`config.mk`:
```
export PLATFORM = asap7
export DESIGN_NAME = puf_response_collector
export DESIGN_NICKNAME = d
export VERILOG_FILES = /design/src/rtl/puf_response_collector.sv
export SDC_FILE = /design/constraint.sdc
export NUM_CORES = 1
export LEC_CHECK = 0
export BUFFER_PORTS_ARGS = -buffer_cell BUFx2_ASAP7_75t_R
export CORE_MARGIN = 1
export CORE_UTILIZATION = 48
export CORNER = BC
export DETAILED_ROUTE_END_ITERATION = 8
export PLACE_DENSITY = 0.71
export SLEW_MARGIN = 15
export SYNTH_ARGS = -nofsm -noshare
export SYNTH_HDL_FRONTEND = slang
export SYNTH_SLANG_ARGS = --single-unit
```
`constraint.sdc`:
```
# times in ps, capacitances in fF
create_clock -name clk -period 150 [get_ports clk]
set_input_delay 7.5 -clock clk [delete_from_list [all_inputs] [get_ports clk]]
set_output_delay 7.5 -clock clk [all_outputs]
set_load 2 [all_outputs]
```
`src/rtl/puf_response_collector.sv`:
```
// Sequencer and majority-vote collector for a bank of pico_puf cells sharing one clear line.
// Each evaluation clears, releases, settles and samples all cells; VOTES evaluations form one response.

module puf_vote_lane #(
  parameter int VOTES = 7
) (
  input  logic clk,
  input  logic clear,
  input  logic din,
  input  logic zero,
  input  logic sample,
  input  logic last_vote,
  output logic resp,
  output logic unstable
);
  localparam int OW = $clog2(VOTES + 1);
  localparam logic [OW-1:0] HALF = OW'(VOTES / 2);
  localparam logic [OW-1:0] FULL = OW'(VOTES);

  logic          s1, s2;
  logic [OW-1:0] ones, ones_nxt;

  // count never exceeds VOTES, so OW bits cannot overflow
  assign ones_nxt = ones + OW'(s2);

  always_ff @(posedge clk) begin
    if (!clear) begin
      s1       <= 1'b0;
      s2       <= 1'b0;
      ones     <= '0;
      resp     <= 1'b0;
      unstable <= 1'b0;
    end else begin
      s1 <= din;
      s2 <= s1;
      if (zero)
        ones <= '0;
      else if (sample)
        ones <= ones_nxt;
      // results include the final sample, hence ones_nxt rather than ones
      if (sample && last_vote) begin
        resp     <= (ones_nxt > HALF);
        unstable <= (ones_nxt != '0) && (ones_nxt != FULL);
      end
    end
  end
endmodule

module puf_response_collector #(
  parameter int NBITS   = 8,
  parameter int VOTES   = 7,
  parameter int CLR_CYC = 4,
  parameter int SETTLE  = 16
) (
  input  logic             clk,
  input  logic             clear,
  input  logic             start,
  input  logic [NBITS-1:0] puf_o,
  output logic             puf_clear,
  output logic             busy,
  output logic [NBITS-1:0] resp,
  output logic [NBITS-1:0] unstable,
  output logic             resp_valid,
  input  logic             resp_ready
);
  localparam int VW   = $clog2(VOTES + 1);
  localparam int CMAX = (CLR_CYC > SETTLE) ? CLR_CYC : SETTLE;
  localparam int CW   = $clog2(CMAX + 1);

  typedef enum logic [2:0] {
    S_IDLE,
    S_CLR,
    S_SETTLE,
    S_SAMPLE,
    S_DONE
  } state_t;

  state_t        state, state_nxt;
  logic [VW-1:0] vote_cnt;
  logic [CW-1:0] cyc;
  logic          zero, sample, last_vote;

  always_ff @(posedge clk) begin
    if (!clear) begin
      state    <= S_IDLE;
      vote_cnt <= '0;
      cyc      <= '0;
    end else begin
      state <= state_nxt;
      if (zero)
        vote_cnt <= '0;
      else if (sample)
        vote_cnt <= vote_cnt + 1'b1;
      // cyc counts cycles spent in the current timed phase
      if (state_nxt != state || !(state inside {S_CLR, S_SETTLE}))
        cyc <= '0;
      else
        cyc <= cyc + 1'b1;
    end
  end

  always_comb begin
    state_nxt  = state;
    zero       = 1'b0;
    sample     = 1'b0;
    last_vote  = (vote_cnt == VW'(VOTES - 1));
    puf_clear  = 1'b1;
    busy       = (state != S_IDLE);
    resp_valid = 1'b0;
    case (state)
      S_IDLE: begin
        if (start) begin
          state_nxt = S_CLR;
          zero      = 1'b1;
        end
      end
      S_CLR: begin
        if (cyc == CW'(CLR_CYC - 1))
          state_nxt = S_SETTLE;
      end
      S_SETTLE: begin
        puf_clear = 1'b0;
        if (cyc == CW'(SETTLE - 1))
          state_nxt = S_SAMPLE;
      end
      S_SAMPLE: begin
        puf_clear = 1'b0;
        sample    = 1'b1;
        state_nxt = last_vote ? S_DONE : S_CLR;
      end
      S_DONE: begin
        resp_valid = 1'b1;
        if (resp_ready)
          state_nxt = S_IDLE;
      end
      default: state_nxt = S_IDLE;
    endcase
  end

  for (genvar i = 0; i < NBITS; i++) begin : g_lane
    puf_vote_lane #(.VOTES(VOTES)) u_lane (
      .clk      (clk),
      .clear    (clear),
      .din      (puf_o[i]),
      .zero     (zero),
      .sample   (sample),
      .last_vote(last_vote),
      .resp     (resp[i]),
      .unstable (unstable[i])
    );
  end
endmodule

```
==> metrics.txt, run 1 <==
post-synthesis sequential area ratio=43.9%; total wire length=736 um; I/O Pins=31; DRC=0; crit path launch=state[2]; commonest non-fill, non-tap cells in the layout=DFFHQNx1, BUFx2, BUFx3, OR3x1, AND3x1; # fillers=433; full die area=135 um2; critical path class=reg2reg; Post-Syn Area per Cell=0.139 um2; clock network latency to the later pin of the worst-skew pair=46 ps; Hold WC Path Type=in2reg; Bufs and invs on worst path=3; unrepaired setup endpoints after global routing=true; Clock power frac=37.2%; Rows=35; Syn Nets=331; design area=56.8 um2; Leak=41.1 nW; final period utilization=113%; Switching Share=24.9%; Worst Skew=3.91 ps; Area growth, synth to finish=27.8%; core area=90.3 um2; cell-internal power=0.940 mW; placed cells=433; drt via density=6.09; Fmax=5880 MHz; Worst setup SP type=register; failing checks=setup timing; Layout Cells excl Fill=496; synth unique cells=25; setup ws final=-20.1 ps; crit end category=register; clock-pin slew on the worst setup and hold paths=26 ps; first-pass GRT wire length=1.26 mm; total gr overflow=0; Crit-path slowest cell=DFFHQNx1; Final setup viols=53; power per cell area=22000 nW/um2; status=finished, violations left; max-cap violations=0; via count=3021; Synth Register Bits=67; Post-DRT Antenna Nets=0; starting density of the core=49.2%; Comb pwr share=8.3%; clk buf depth=2; share of cells above drive strength 1=49.1%; Die Wd=11.6 um; critical path peak fanout=9; port buffer count=30; total clock sinks=67; final hold violation count=0; Final GP Congestion=0.570; area of the multi-input gates=21.1 um2; post-layout net count=433; clk root buf=BUFx2; commonest non-fill, non-tap cell in the layout=DFFHQNx1; slew margin rel.=84.4%; critical-path cell list=BUFx3 -> INVx5 -> OR3x2 -> BUFx6f -> OR3x1 -> OA211x2; GRT Util Overall=7.01%; Antenna Cells=0; sequential group share of total power=54.6%; register area=19.5 um2; cell count after synthesis=319; cts bufs inserted=9; Reg-to-Reg Start=state[2]; CTS tree=built; largest net degree at the start of global routing=32; crit-path leading delay family=simple AND/OR/NAND/NOR gates; per-cell routed wire length=1.48 um; Final Critical Period=170 ps; vias in the first global route=2932; Max Transition Viols Final=0; max incr delay on CP=42 ps; Psw=0.311 mW; placed instance area=50.5 um2; H-tree levels=3; Yosys Warn Count=1; hpwl dp=495 um; VDD IR max=7.34 mV; Starting DRT DRC Count=69; First-pass DRT Iterations=4; min-delay src=start; Die Span Y=11.6 um; synthesized cell area=44.5 um2; Arrival @ worst endpoint=216 ps; slew at the pin with the worst max-slew slack=50.1 ps; Critical Path RT=196 ps
[per-stage QoR]
stage                     util (%)  worst slack [ps]  TNS [ps]  hold WS [ps]  total power, mW
after CTS                     61.4             -18.3      -528       0.00515             1.24
after detailed placement      55.9             -20.6      -747          21.3            0.779
final                         62.9             -20.1      -629         0.848             1.25
after global placement        55.9             -19.2      -713          21.3            0.779
after global routing          62.9             -23.4      -825       0.00126             1.28
after floorplan                  -             -15.7      -330          9.65            0.760
[cell type report]
| cell class | count | area share [%] |
|---|---|---|
| tap | 70 | 3.59 |
| sequential | 67 | 34.4 |
| clock inverter | 4 | 0.642 |
| clock buffer | 12 | 2.18 |
| timing repair inverter | 1 | 0.103 |
| multi-input combinational | 193 | 37.2 |
| timing repair buffer | 124 | 19.7 |
| inverter | 25 | 2.16 |
[Yosys cell counts]
| cell | number | share of area [%] |
|---|---|---|
| OR4x1 | 6 | 1.4 |
| INVx5 | 1 | 0.23 |
| OA21x2 | 2 | 0.46 |
| BUFx12f | 1 | 0.59 |
| AO21x1 | 2 | 0.39 |
| XOR2x2 | 18 | 6.5 |
| INVx1 | 24 | 2.4 |
| DFFHQNx1 | 67 | 44 |
| OAI21x1 | 13 | 3.4 |
| BUFx6f | 3 | 0.98 |
| AOI211x1 | 9 | 3.5 |
| NAND2x1 | 7 | 1.4 |
| AOI221x1 | 1 | 0.46 |
| AOI21x1 | 1 | 0.26 |
| AND4x1 | 12 | 2.8 |
| OR5x1 | 10 | 2.6 |
| AND2x2 | 20 | 3.9 |
| OR3x1 | 30 | 5.9 |
| XNOR2x2 | 2 | 0.72 |
| BUFx3 | 4 | 0.79 |
| BUFx2 | 26 | 4.3 |
| NOR2x2 | 2 | 0.66 |
| NOR2x1 | 17 | 3.3 |
| OA211x2 | 16 | 4.2 |
| AND3x1 | 25 | 4.9 |
[worst reg2reg max path, stage delays in order, from the launching register on]
cell and delay [ps]:
DFFHQNx1 42, BUFx3 19, INVx5 7, OR3x2 34, BUFx6f 20, OR3x1 23
OA211x2 25
[cells by family (layout without fill, tap and decap cells)]
group	Yosys count	in the layout	share of synthesized area [%]
simple gates	129	129	26.9
buf+inv	59	166	9.22
flops	67	67	43.9
xor+xnor	20	20	7.22
compound gates	44	44	12.7
[path summary, 6_finish.rpt]
| check | to | slack (ps) | depth (start not counted) |
|---|---|---|---|
| max | g_lane[5].u_lane.resp | -20 | 6 |
| min | cyc[4] | 0.8 | 5 |
| max reg2reg | g_lane[5].u_lane.resp | -20 | 6 |
| min reg2reg | g_lane[1].u_lane.s2 | 31 | 1 |
[metal layers]
metal	up-vias	wire, um	track usage, %
M1	1297	-	-
M2	1583	313	15.9
M3	126	348	13.8
M4	15	57	2.16
M5	0	17	2.45
M6	0	0	0
M7	-	0	0
[power groups by stage]
stage	combinational (mW)	clock, mW	sequential, mW
2_1_floorplan	0.0493	0	0.710
3_3_place_gp	0.0688	0	0.710
3_5_place_dp	0.0694	0	0.710
4_1_cts	0.0929	0.468	0.682
5_1_grt	0.108	0.485	0.683
6_report	0.104	0.465	0.682
[state kept, by name, summed over array words and instances (netlist names)]
register,cells
vote_cnt,3
g_lane.u_lane.s1,8
cyc,5
g_lane.u_lane.unstable,8
g_lane.u_lane.ones,24
state,3
g_lane.u_lane.s2,8
g_lane.u_lane.resp,8
[timing repair]
| action | in CTS | in global routing |
|---|---|---|
| hold buffers | 27 | 1 |
| gates resized for setup | 15 | 19 |
| setup endpoints to repair | 48 | 49 |
| setup buffers | 9 | 3 |
| gates cloned | 3 | 4 |
| pin swaps | 17 | 20 |
| hold endpoints to repair | 17 | 1 |
Note: power is estimated with default switching activity, not from simulation.
==> run 2, diff against run 1 <==
Settings changed: ABC_AREA set to 1.
==> run 2 against run 1 <==
Largest cell class unchanged. Clock skew about the same. Via count increased by 1.1%. Utilization decreased by 0.59 points. Non-clock buffer count decreased by 21. The run still ends with setup timing unresolved.
==> metrics.txt, run 2 <==
status=finished, violations left (unchanged); failing checks=setup timing (unchanged); Area growth, synth to finish=26.6% (was 27.8%); GRT Util Overall=7.21% (was 7.01%); hold slack=2.00 ps (was 0.848 ps); Max Transition Viols Final=0 (unchanged); per-cell routed wire length=1.41 um (was 1.48 um); placed instance area=52.5 um2 (was 50.5 um2); VDD IR max=11.5 mV (was 7.34 mV); Fmax=5690 MHz (was 5880 MHz); Synth Register Bits=67 (unchanged); max-cap violations=0 (unchanged); crit end category=register (unchanged); DRC=0 (unchanged); Final setup viols=53 (unchanged); critical path class=reg2reg (unchanged); total wire length=746 um (was 736 um); top cell type's share of synthesized area=41.6% (was 43.9%); share of cells above drive strength 1=45.9% (was 49.1%); asr flop ratio synth=0% (unchanged); Final GP Congestion=0.535 (was 0.570); Leak=42.7 nW (was 41.1 nW); cell count after synthesis=364 (was 319); Rows=36 (was 35); via count=3054 (was 3021); design area=59.5 um2 (was 56.8 um2); slew at the pin with the worst max-slew slack=63.0 ps (was 50.1 ps); final hold violation count=0 (unchanged); critical path peak fanout=6 (was 9); Worst Skew=3.93 ps (was 3.91 ps); # fillers=470 (was 433); sum of negative setup slack=-924 ps (was -629 ps); Tot Pwr=1.48 mW (was 1.25 mW); Top reg by flops=g_lane.u_lane.ones (unchanged); Hold WC Path Type=in2reg (unchanged); commonest non-fill, non-tap cells in the layout=BUFx2, DFFHQNx1, INVx1, NOR2x1, OA21x2 (was DFFHQNx1, BUFx2, BUFx3, OR3x1, AND3x1); Routed M2 length=306 um (was 313 um); Crit-path slowest cell=DFFHQNx2 (was DFFHQNx1); max incr delay on CP=49 ps (was 42 ps); top cells by area, synth=DFFHQNx1, OA21x2, NOR2x1, INVx1, AO21x1 (was DFFHQNx1, XOR2x2, OR3x1, AND3x1, BUFx2); total clock sinks=67 (unchanged); Die Span Y=11.9 um (was 11.6 um); synthesized cell area=47.0 um2 (was 44.5 um2); Antenna Cells=0 (unchanged); Final Critical Period=176 ps (was 170 ps); CTS tree=built (unchanged); clock-pin slew on the worst setup and hold paths=26 ps (about the same); Arrival @ worst endpoint=213 ps (was 216 ps); area of the multi-input gates=23.1 um2 (was 21.1 um2); commonest non-fill, non-tap cell in the layout=BUFx2 (was DFFHQNx1); total gr overflow=0 (unchanged); Critical Path RT=187 ps (was 196 ps); slew margin rel.=80.3% (was 84.4%); cts bufs inserted=9 (unchanged); FF-to-FF setup slack=-26 ps (was -20 ps); Yosys Warn Count=1 (unchanged); drt via density=5.76 (was 6.09); First-pass DRT Iterations=3 (was 4); starting density of the core=49.2% (about the same); unrepaired setup endpoints after global routing=true (unchanged); hpwl dp=547 um (was 495 um); Starting DRT DRC Count=22 (was 69); Syn Nets=376 (was 331); setup ws final=-25.6 ps (was -20.1 ps); core area=95.5 um2 (was 90.3 um2); top-count cell post-synth=DFFHQNx1 (unchanged); Commonest cells post-synth=DFFHQNx1, INVx1, NOR2x1, OA21x2, AO21x1 (was DFFHQNx1, OR3x1, BUFx2, AND3x1, INVx1); post-layout net count=465 (was 433); largest net degree at the start of global routing=14 (was 32); post-synthesis sequential area ratio=41.6% (was 43.9%); H-tree levels=3 (unchanged); synth unique cells=30 (was 25); register area=19.6 um2 (was 19.5 um2); dominant synthesized flop cell=DFFHQNx1 (unchanged); first-pass GRT wire length=1.30 mm (was 1.26 mm); Die Wd=11.9 um (was 11.6 um); Post-DRT Antenna Nets=0 (unchanged); full die area=141 um2 (was 135 um2); port buffer count=30 (unchanged); Post-Syn Area per Cell=0.129 um2 (was 0.139 um2); max reg flops=24 (unchanged); routed wl M3=362 um (was 348 um); clock network latency to the later pin of the worst-skew pair=47 ps (was 46 ps); power per cell area=24800 nW/um2 (was 22000 nW/um2); cell taking the most area after synthesis=DFFHQNx1 (unchanged); clk root buf=BUFx2 (unchanged); critical-path cell list=BUFx6f -> NAND2x2 -> NOR2x1 -> NAND2x1 -> AND2x4 -> INVx5 -> AO21x1 -> AOI21x1 (was BUFx3 -> INVx5 -> OR3x2 -> BUFx6f -> OR3x1 -> OA211x2); DR WL M4=56 um (was 57 um); final period utilization=117% (was 113%); Placement Setup Slack=-20.9 ps (was -20.6 ps); vias in the first global route=3055 (was 2932); Worst setup SP type=register (unchanged); I/O Pins=31 (unchanged); clk buf depth=2 (unchanged)
[run 2: changes by cell type after synthesis, moves of 10 or more]
cell / previous run / this run
AND4x1: 12 / 1
OA211x2: 16 / 5
AOI21x1: 1 / 17
OA21x2: 2 / 27
INVx1: 24 / 53
AO21x1: 2 / 26
OR3x1: 30 / 0
NOR2x1: 17 / 29
OR5x1: 10 / 0
[run 2: critical path, delay by kind of cell (launching register included)]
| kind | cells | cell delay (ps) |
|---|---|---|
| AND/OR/NAND/NOR | 4 | 61 |
| flip-flops | 1 | 49 |
| AO/OA/AOI/OAI | 2 | 28 |
| buffers and inverters | 2 | 25 |
[run 2: routing by layer]
layer | GRT usage, % | up-vias | part of all wire (%)
M5 | 2.70 | 0 | 2.7
M2 | 16.2 | 1597 | 41
M1 | - | 1330 | -
M3 | 14.3 | 105 | 49
M7 | 0 | - | 0
M6 | 0 | 0 | 0
M4 | 2.05 | 22 | 7.5
[run 2: per-stage QoR]
step,utilization [%],instances
after floorplan,-,364
after CTS,61.6,527
after detailed placement,55.0,474
after global placement,55.0,474
final,62.3,530
after global routing,62.3,530
[run 2: cell type report]
cell class / count / area share [%]
Sequential cell: 67 / 32.9
Clock buffer: 14 / 3.82
Multi-Input combinational cell: 215 / 38.8
Inverter: 57 / 4.56
Clock inverter: 2 / 0.294
Timing Repair Buffer: 103 / 16.1
Tap cell: 72 / 3.53
[run 2: timing repair]
action	in CTS	in global routing
hold endpoints to repair	12	1
gates cloned	4	0
setup buffers	7	3
setup endpoints to repair	53	53
hold buffers	27	1
resized for setup	25	10
pin swaps	10	4
[run 2: where the power goes]
group          internal (mW)  switching [mW]
clock network          0.408           0.265
registers              0.676         0.00663
logic                 0.0635          0.0575
total                   1.15           0.329
[run 2: path summary, 6_finish.rpt]
kind,cells past startpoint,from,to
worst max-delay path,8,state[1],vote_cnt[2]
worst min-delay path,5,resp_ready,state[2]
worst max register to register,8,state[1],vote_cnt[2]
worst min register to register,1,g_lane[1].u_lane.s1,g_lane[1].u_lane.s2
[run 2: cell families (layout without fill, tap and decap cells)]
logic type | count (synthesis) | count (layout) | share of synthesized area [%]
and+or+nand+nor | 117 | 118 | 25.2
AOI/OAI and AO/OA | 85 | 85 | 19.0
buffers and inverters | 83 | 176 | 10.1
DFF | 67 | 67 | 41.6
xor gates and xnor gates | 12 | 12 | 4.09
==> run 3, diff against run 2 <==
Settings changed: BUFFER_PORTS_ARGS -buffer_cell BUFx2_ASAP7_75t_R to unset, DONT_BUFFER_PORTS set to 1, PLACE_DENSITY 0.71 to 0.68, RECOVER_POWER set to 50.
==> run 3 against run 2 <==
The run ends with hold timing, setup timing unresolved. First-iteration DRC count increased by 77%. Non-clock buffer count down 16. Clock skew down 0.12 ps. Combinational power shrank 6%. Sequential power hardly changed. Maximum frequency up 4.4%. Count of clock-buffer cells in the layout shrank 2. Critical path depth is 1 lower. Flip-flop and latch count is the same. Cell count down 3.2%. Critical path type unchanged. Register-to-register slack better by 7 ps. Critical endpoint is now cyc[0].
==> metrics.txt, run 3 (synthesis gave the netlist of run 2 again) <==
VDD IR max=11.3 mV (was 11.5 mV); Crit-path slowest cell=DFFHQNx2 (unchanged); Max Transition Viols Final=0 (unchanged); end of the critical path=cyc[0] (was vote_cnt[2]); Antenna Cells=0 (unchanged); Post-DRT Antenna Nets=0 (unchanged); GRT Util Overall=7.06% (was 7.21%); FF-to-FF setup slack=-18 ps (was -26 ps); total clock sinks=67 (unchanged); Rows=36 (unchanged); commonest non-fill, non-tap cells in the layout=DFFHQNx1, BUFx2, INVx1, NOR2x1, BUFx3 (was BUFx2, DFFHQNx1, INVx1, NOR2x1, OA21x2); crit-path leading delay family=simple AND/OR/NAND/NOR gates (unchanged); Arrival @ worst endpoint=205 ps (was 213 ps); max-cap violations=0 (unchanged); Reg-to-Reg Start=state[2] (was state[1]); Worst Skew=3.81 ps (was 3.93 ps); most used cell, CP=NAND2x1; Leak=39.0 nW (was 42.7 nW); Fmax=5950 MHz (was 5690 MHz); Final GP Congestion=0.546 (was 0.535); routed wl M3=379 um (was 362 um); starting density of the core=49.2% (unchanged); cell-internal power=0.983 mW (was 1.15 mW); slew margin rel.=81.5% (was 80.3%); Hold WC Path Type=in2reg (unchanged); port buffer count=0 (was 30); crit end category=register (unchanged); Comb pwr share=8.7% (was 8.2%); clock-pin slew on the worst setup and hold paths=27 ps (was 26 ps); CTS tree=built (unchanged); commonest non-fill, non-tap cell in the layout=DFFHQNx1 (was BUFx2); setup ws final=-18.2 ps (was -25.6 ps); crit path launch=state[2] (was state[1]); Final setup viols=53 (unchanged); DRC=0 (unchanged); sequential group share of total power=52.2% (was 46.3%); DR WL M4=53 um (was 56 um); power per cell area=23100 nW/um2 (was 24800 nW/um2); Psw=0.326 mW (was 0.329 mW); design area=56.7 um2 (was 59.5 um2); post-layout net count=448 (was 465); slew at the pin with the worst max-slew slack=59.1 ps (was 63.0 ps); total gr overflow=0 (unchanged); largest net degree at the start of global routing=22 (was 14); final hold violation count=42 (was 0); unrepaired setup endpoints after global routing=true (unchanged); Critical Path RT=186 ps (was 187 ps); Switching Share=24.9% (was 22.3%); hpwl dp=524 um (was 547 um); I/O Pins=31 (unchanged); Tot Pwr=1.31 mW (was 1.48 mW); Finished Core Util=59.3% (was 62.3%); Final Critical Period=168 ps (was 176 ps); clk buf depth=2 (unchanged); per-cell routed wire length=1.48 um (was 1.41 um); Starting DRT DRC Count=39 (was 22); placed instance area=50.4 um2 (was 52.5 um2); Worst path depth=7 (was 8); Area growth, synth to finish=20.6% (was 26.6%); final period utilization=112% (was 117%); hold slack=-38.5 ps (was 2.00 ps); core area=95.5 um2 (unchanged); vias in the first global route=2935 (was 3055); # fillers=501 (was 470); drt via density=5.88 (was 5.76); Clock power frac=39.1% (was 45.6%); failing checks=hold timing, setup timing (was setup timing); cts bufs inserted=9 (unchanged); Layout Cells excl Fill=513 (was 530); Placement Setup Slack=-22.3 ps (was -20.9 ps); placed cells=443 (was 474); Die Span Y=11.9 um (unchanged); critical path peak fanout=5 (was 6); R2R cell count=7 (was 8); share of cells above drive strength 1=43.5% (was 45.9%); reg2reg end=cyc[0] (was vote_cnt[2]); Routed M2 length=304 um (was 306 um); critical path class=reg2reg (unchanged); critical-path cell list=INVx3 -> NOR3x2 -> NAND2x1 -> NAND2x1 -> NOR2x1 -> AOI21x1 -> NOR3x1 (was BUFx6f -> NAND2x2 -> NOR2x1 -> NAND2x1 -> AND2x4 -> INVx5 -> AO21x1 -> AOI21x1); Top reg by flops=g_lane.u_lane.ones (unchanged); Die Wd=11.9 um (unchanged); H-tree levels=3 (unchanged); max incr delay on CP=55 ps (was 49 ps); Bufs and invs on worst path=1 (was 2); via count=3015 (was 3054); clk root buf=BUFx2 (unchanged); max reg flops=24 (unchanged); status=finished, violations left (unchanged); Worst setup SP type=register (unchanged); full die area=141 um2 (unchanged); first-pass GRT wire length=1.25 mm (was 1.30 mm); total wire length=757 um (was 746 um); clock network latency to the later pin of the worst-skew pair=47 ps (about the same); First-pass DRT Iterations=3 (unchanged)
[run 3: power groups by stage]
| stage | combinational [mW] | clock [mW] | sequential (mW) |
|---|---|---|---|
| 5_1_grt | 0.118 | 0.536 | 0.684 |
| 4_1_cts | 0.111 | 0.515 | 0.683 |
| 3_3_place_gp | 0.0796 | 0 | 0.711 |
| 6_report | 0.114 | 0.512 | 0.683 |
| 2_1_floorplan | 0.0653 | 0 | 0.710 |
| 3_5_place_dp | 0.0800 | 0 | 0.711 |
[run 3: per-layer routing]
metal / part of all wire [%] / GRT usage (%)
M6: 0 / 0
M3: 50 / 14.7
M4: 7.0 / 3.30
M7: 0 / 0
M2: 40 / 14.4
M5: 2.5 / 2.13
[run 3: area by class of cell]
| type | count | area, um2 | share of cell area, % |
|---|---|---|---|
| Multi-Input combinational cell | 214 | 22.9 | 40.4 |
| Clock inverter | 4 | 0.335 | 0.592 |
| Tap cell | 72 | 2.10 | 3.70 |
| Clock buffer | 12 | 1.44 | 2.55 |
| Inverter | 57 | 2.71 | 4.78 |
| Timing Repair Buffer | 87 | 7.63 | 13.5 |
| Sequential cell | 67 | 19.6 | 34.5 |
[run 3: how the worst min path moves through the flow]
| stage | from | depth (start not counted) | endpoint | slack, ps |
|---|---|---|---|---|
| floorplan | puf_o[0] | 1 | g_lane[0].u_lane.s1 | 10 |
| global placement | puf_o[6] | 1 | g_lane[6].u_lane.s1 | 10 |
| detailed placement | puf_o[7] | 1 | g_lane[7].u_lane.s1 | 10 |
| CTS | clear | 1 | state[2] | -40 |
| global route | clear | 1 | state[2] | -43 |
| finish | clear | 1 | state[2] | -38 |
[run 3: what timing repair did]
action	CTS	global route
cloned	3	0
hold endpoints to repair	61	43
pin swaps	6	13
setup buffers	3	4
hold buffers	44	1
resized for setup	12	1
endpoints found under the setup margin	53	53
[run 3: metrics by stage]
stage	hold slack, ps	TNS, ps
floorplan	9.65	-716
global placement	9.72	-767
detailed placement	9.80	-818
CTS	-39.9	-627
global route	-42.7	-906
finish	-38.5	-629
[run 3: worst reg2reg max path, stage by stage (launching register included)]
cell      delay [ps]
DFFHQNx2          55
INVx3             15
NOR3x2            18
NAND2x1           13
NAND2x1            9
NOR2x1            12
AOI21x1           22
NOR3x1            14
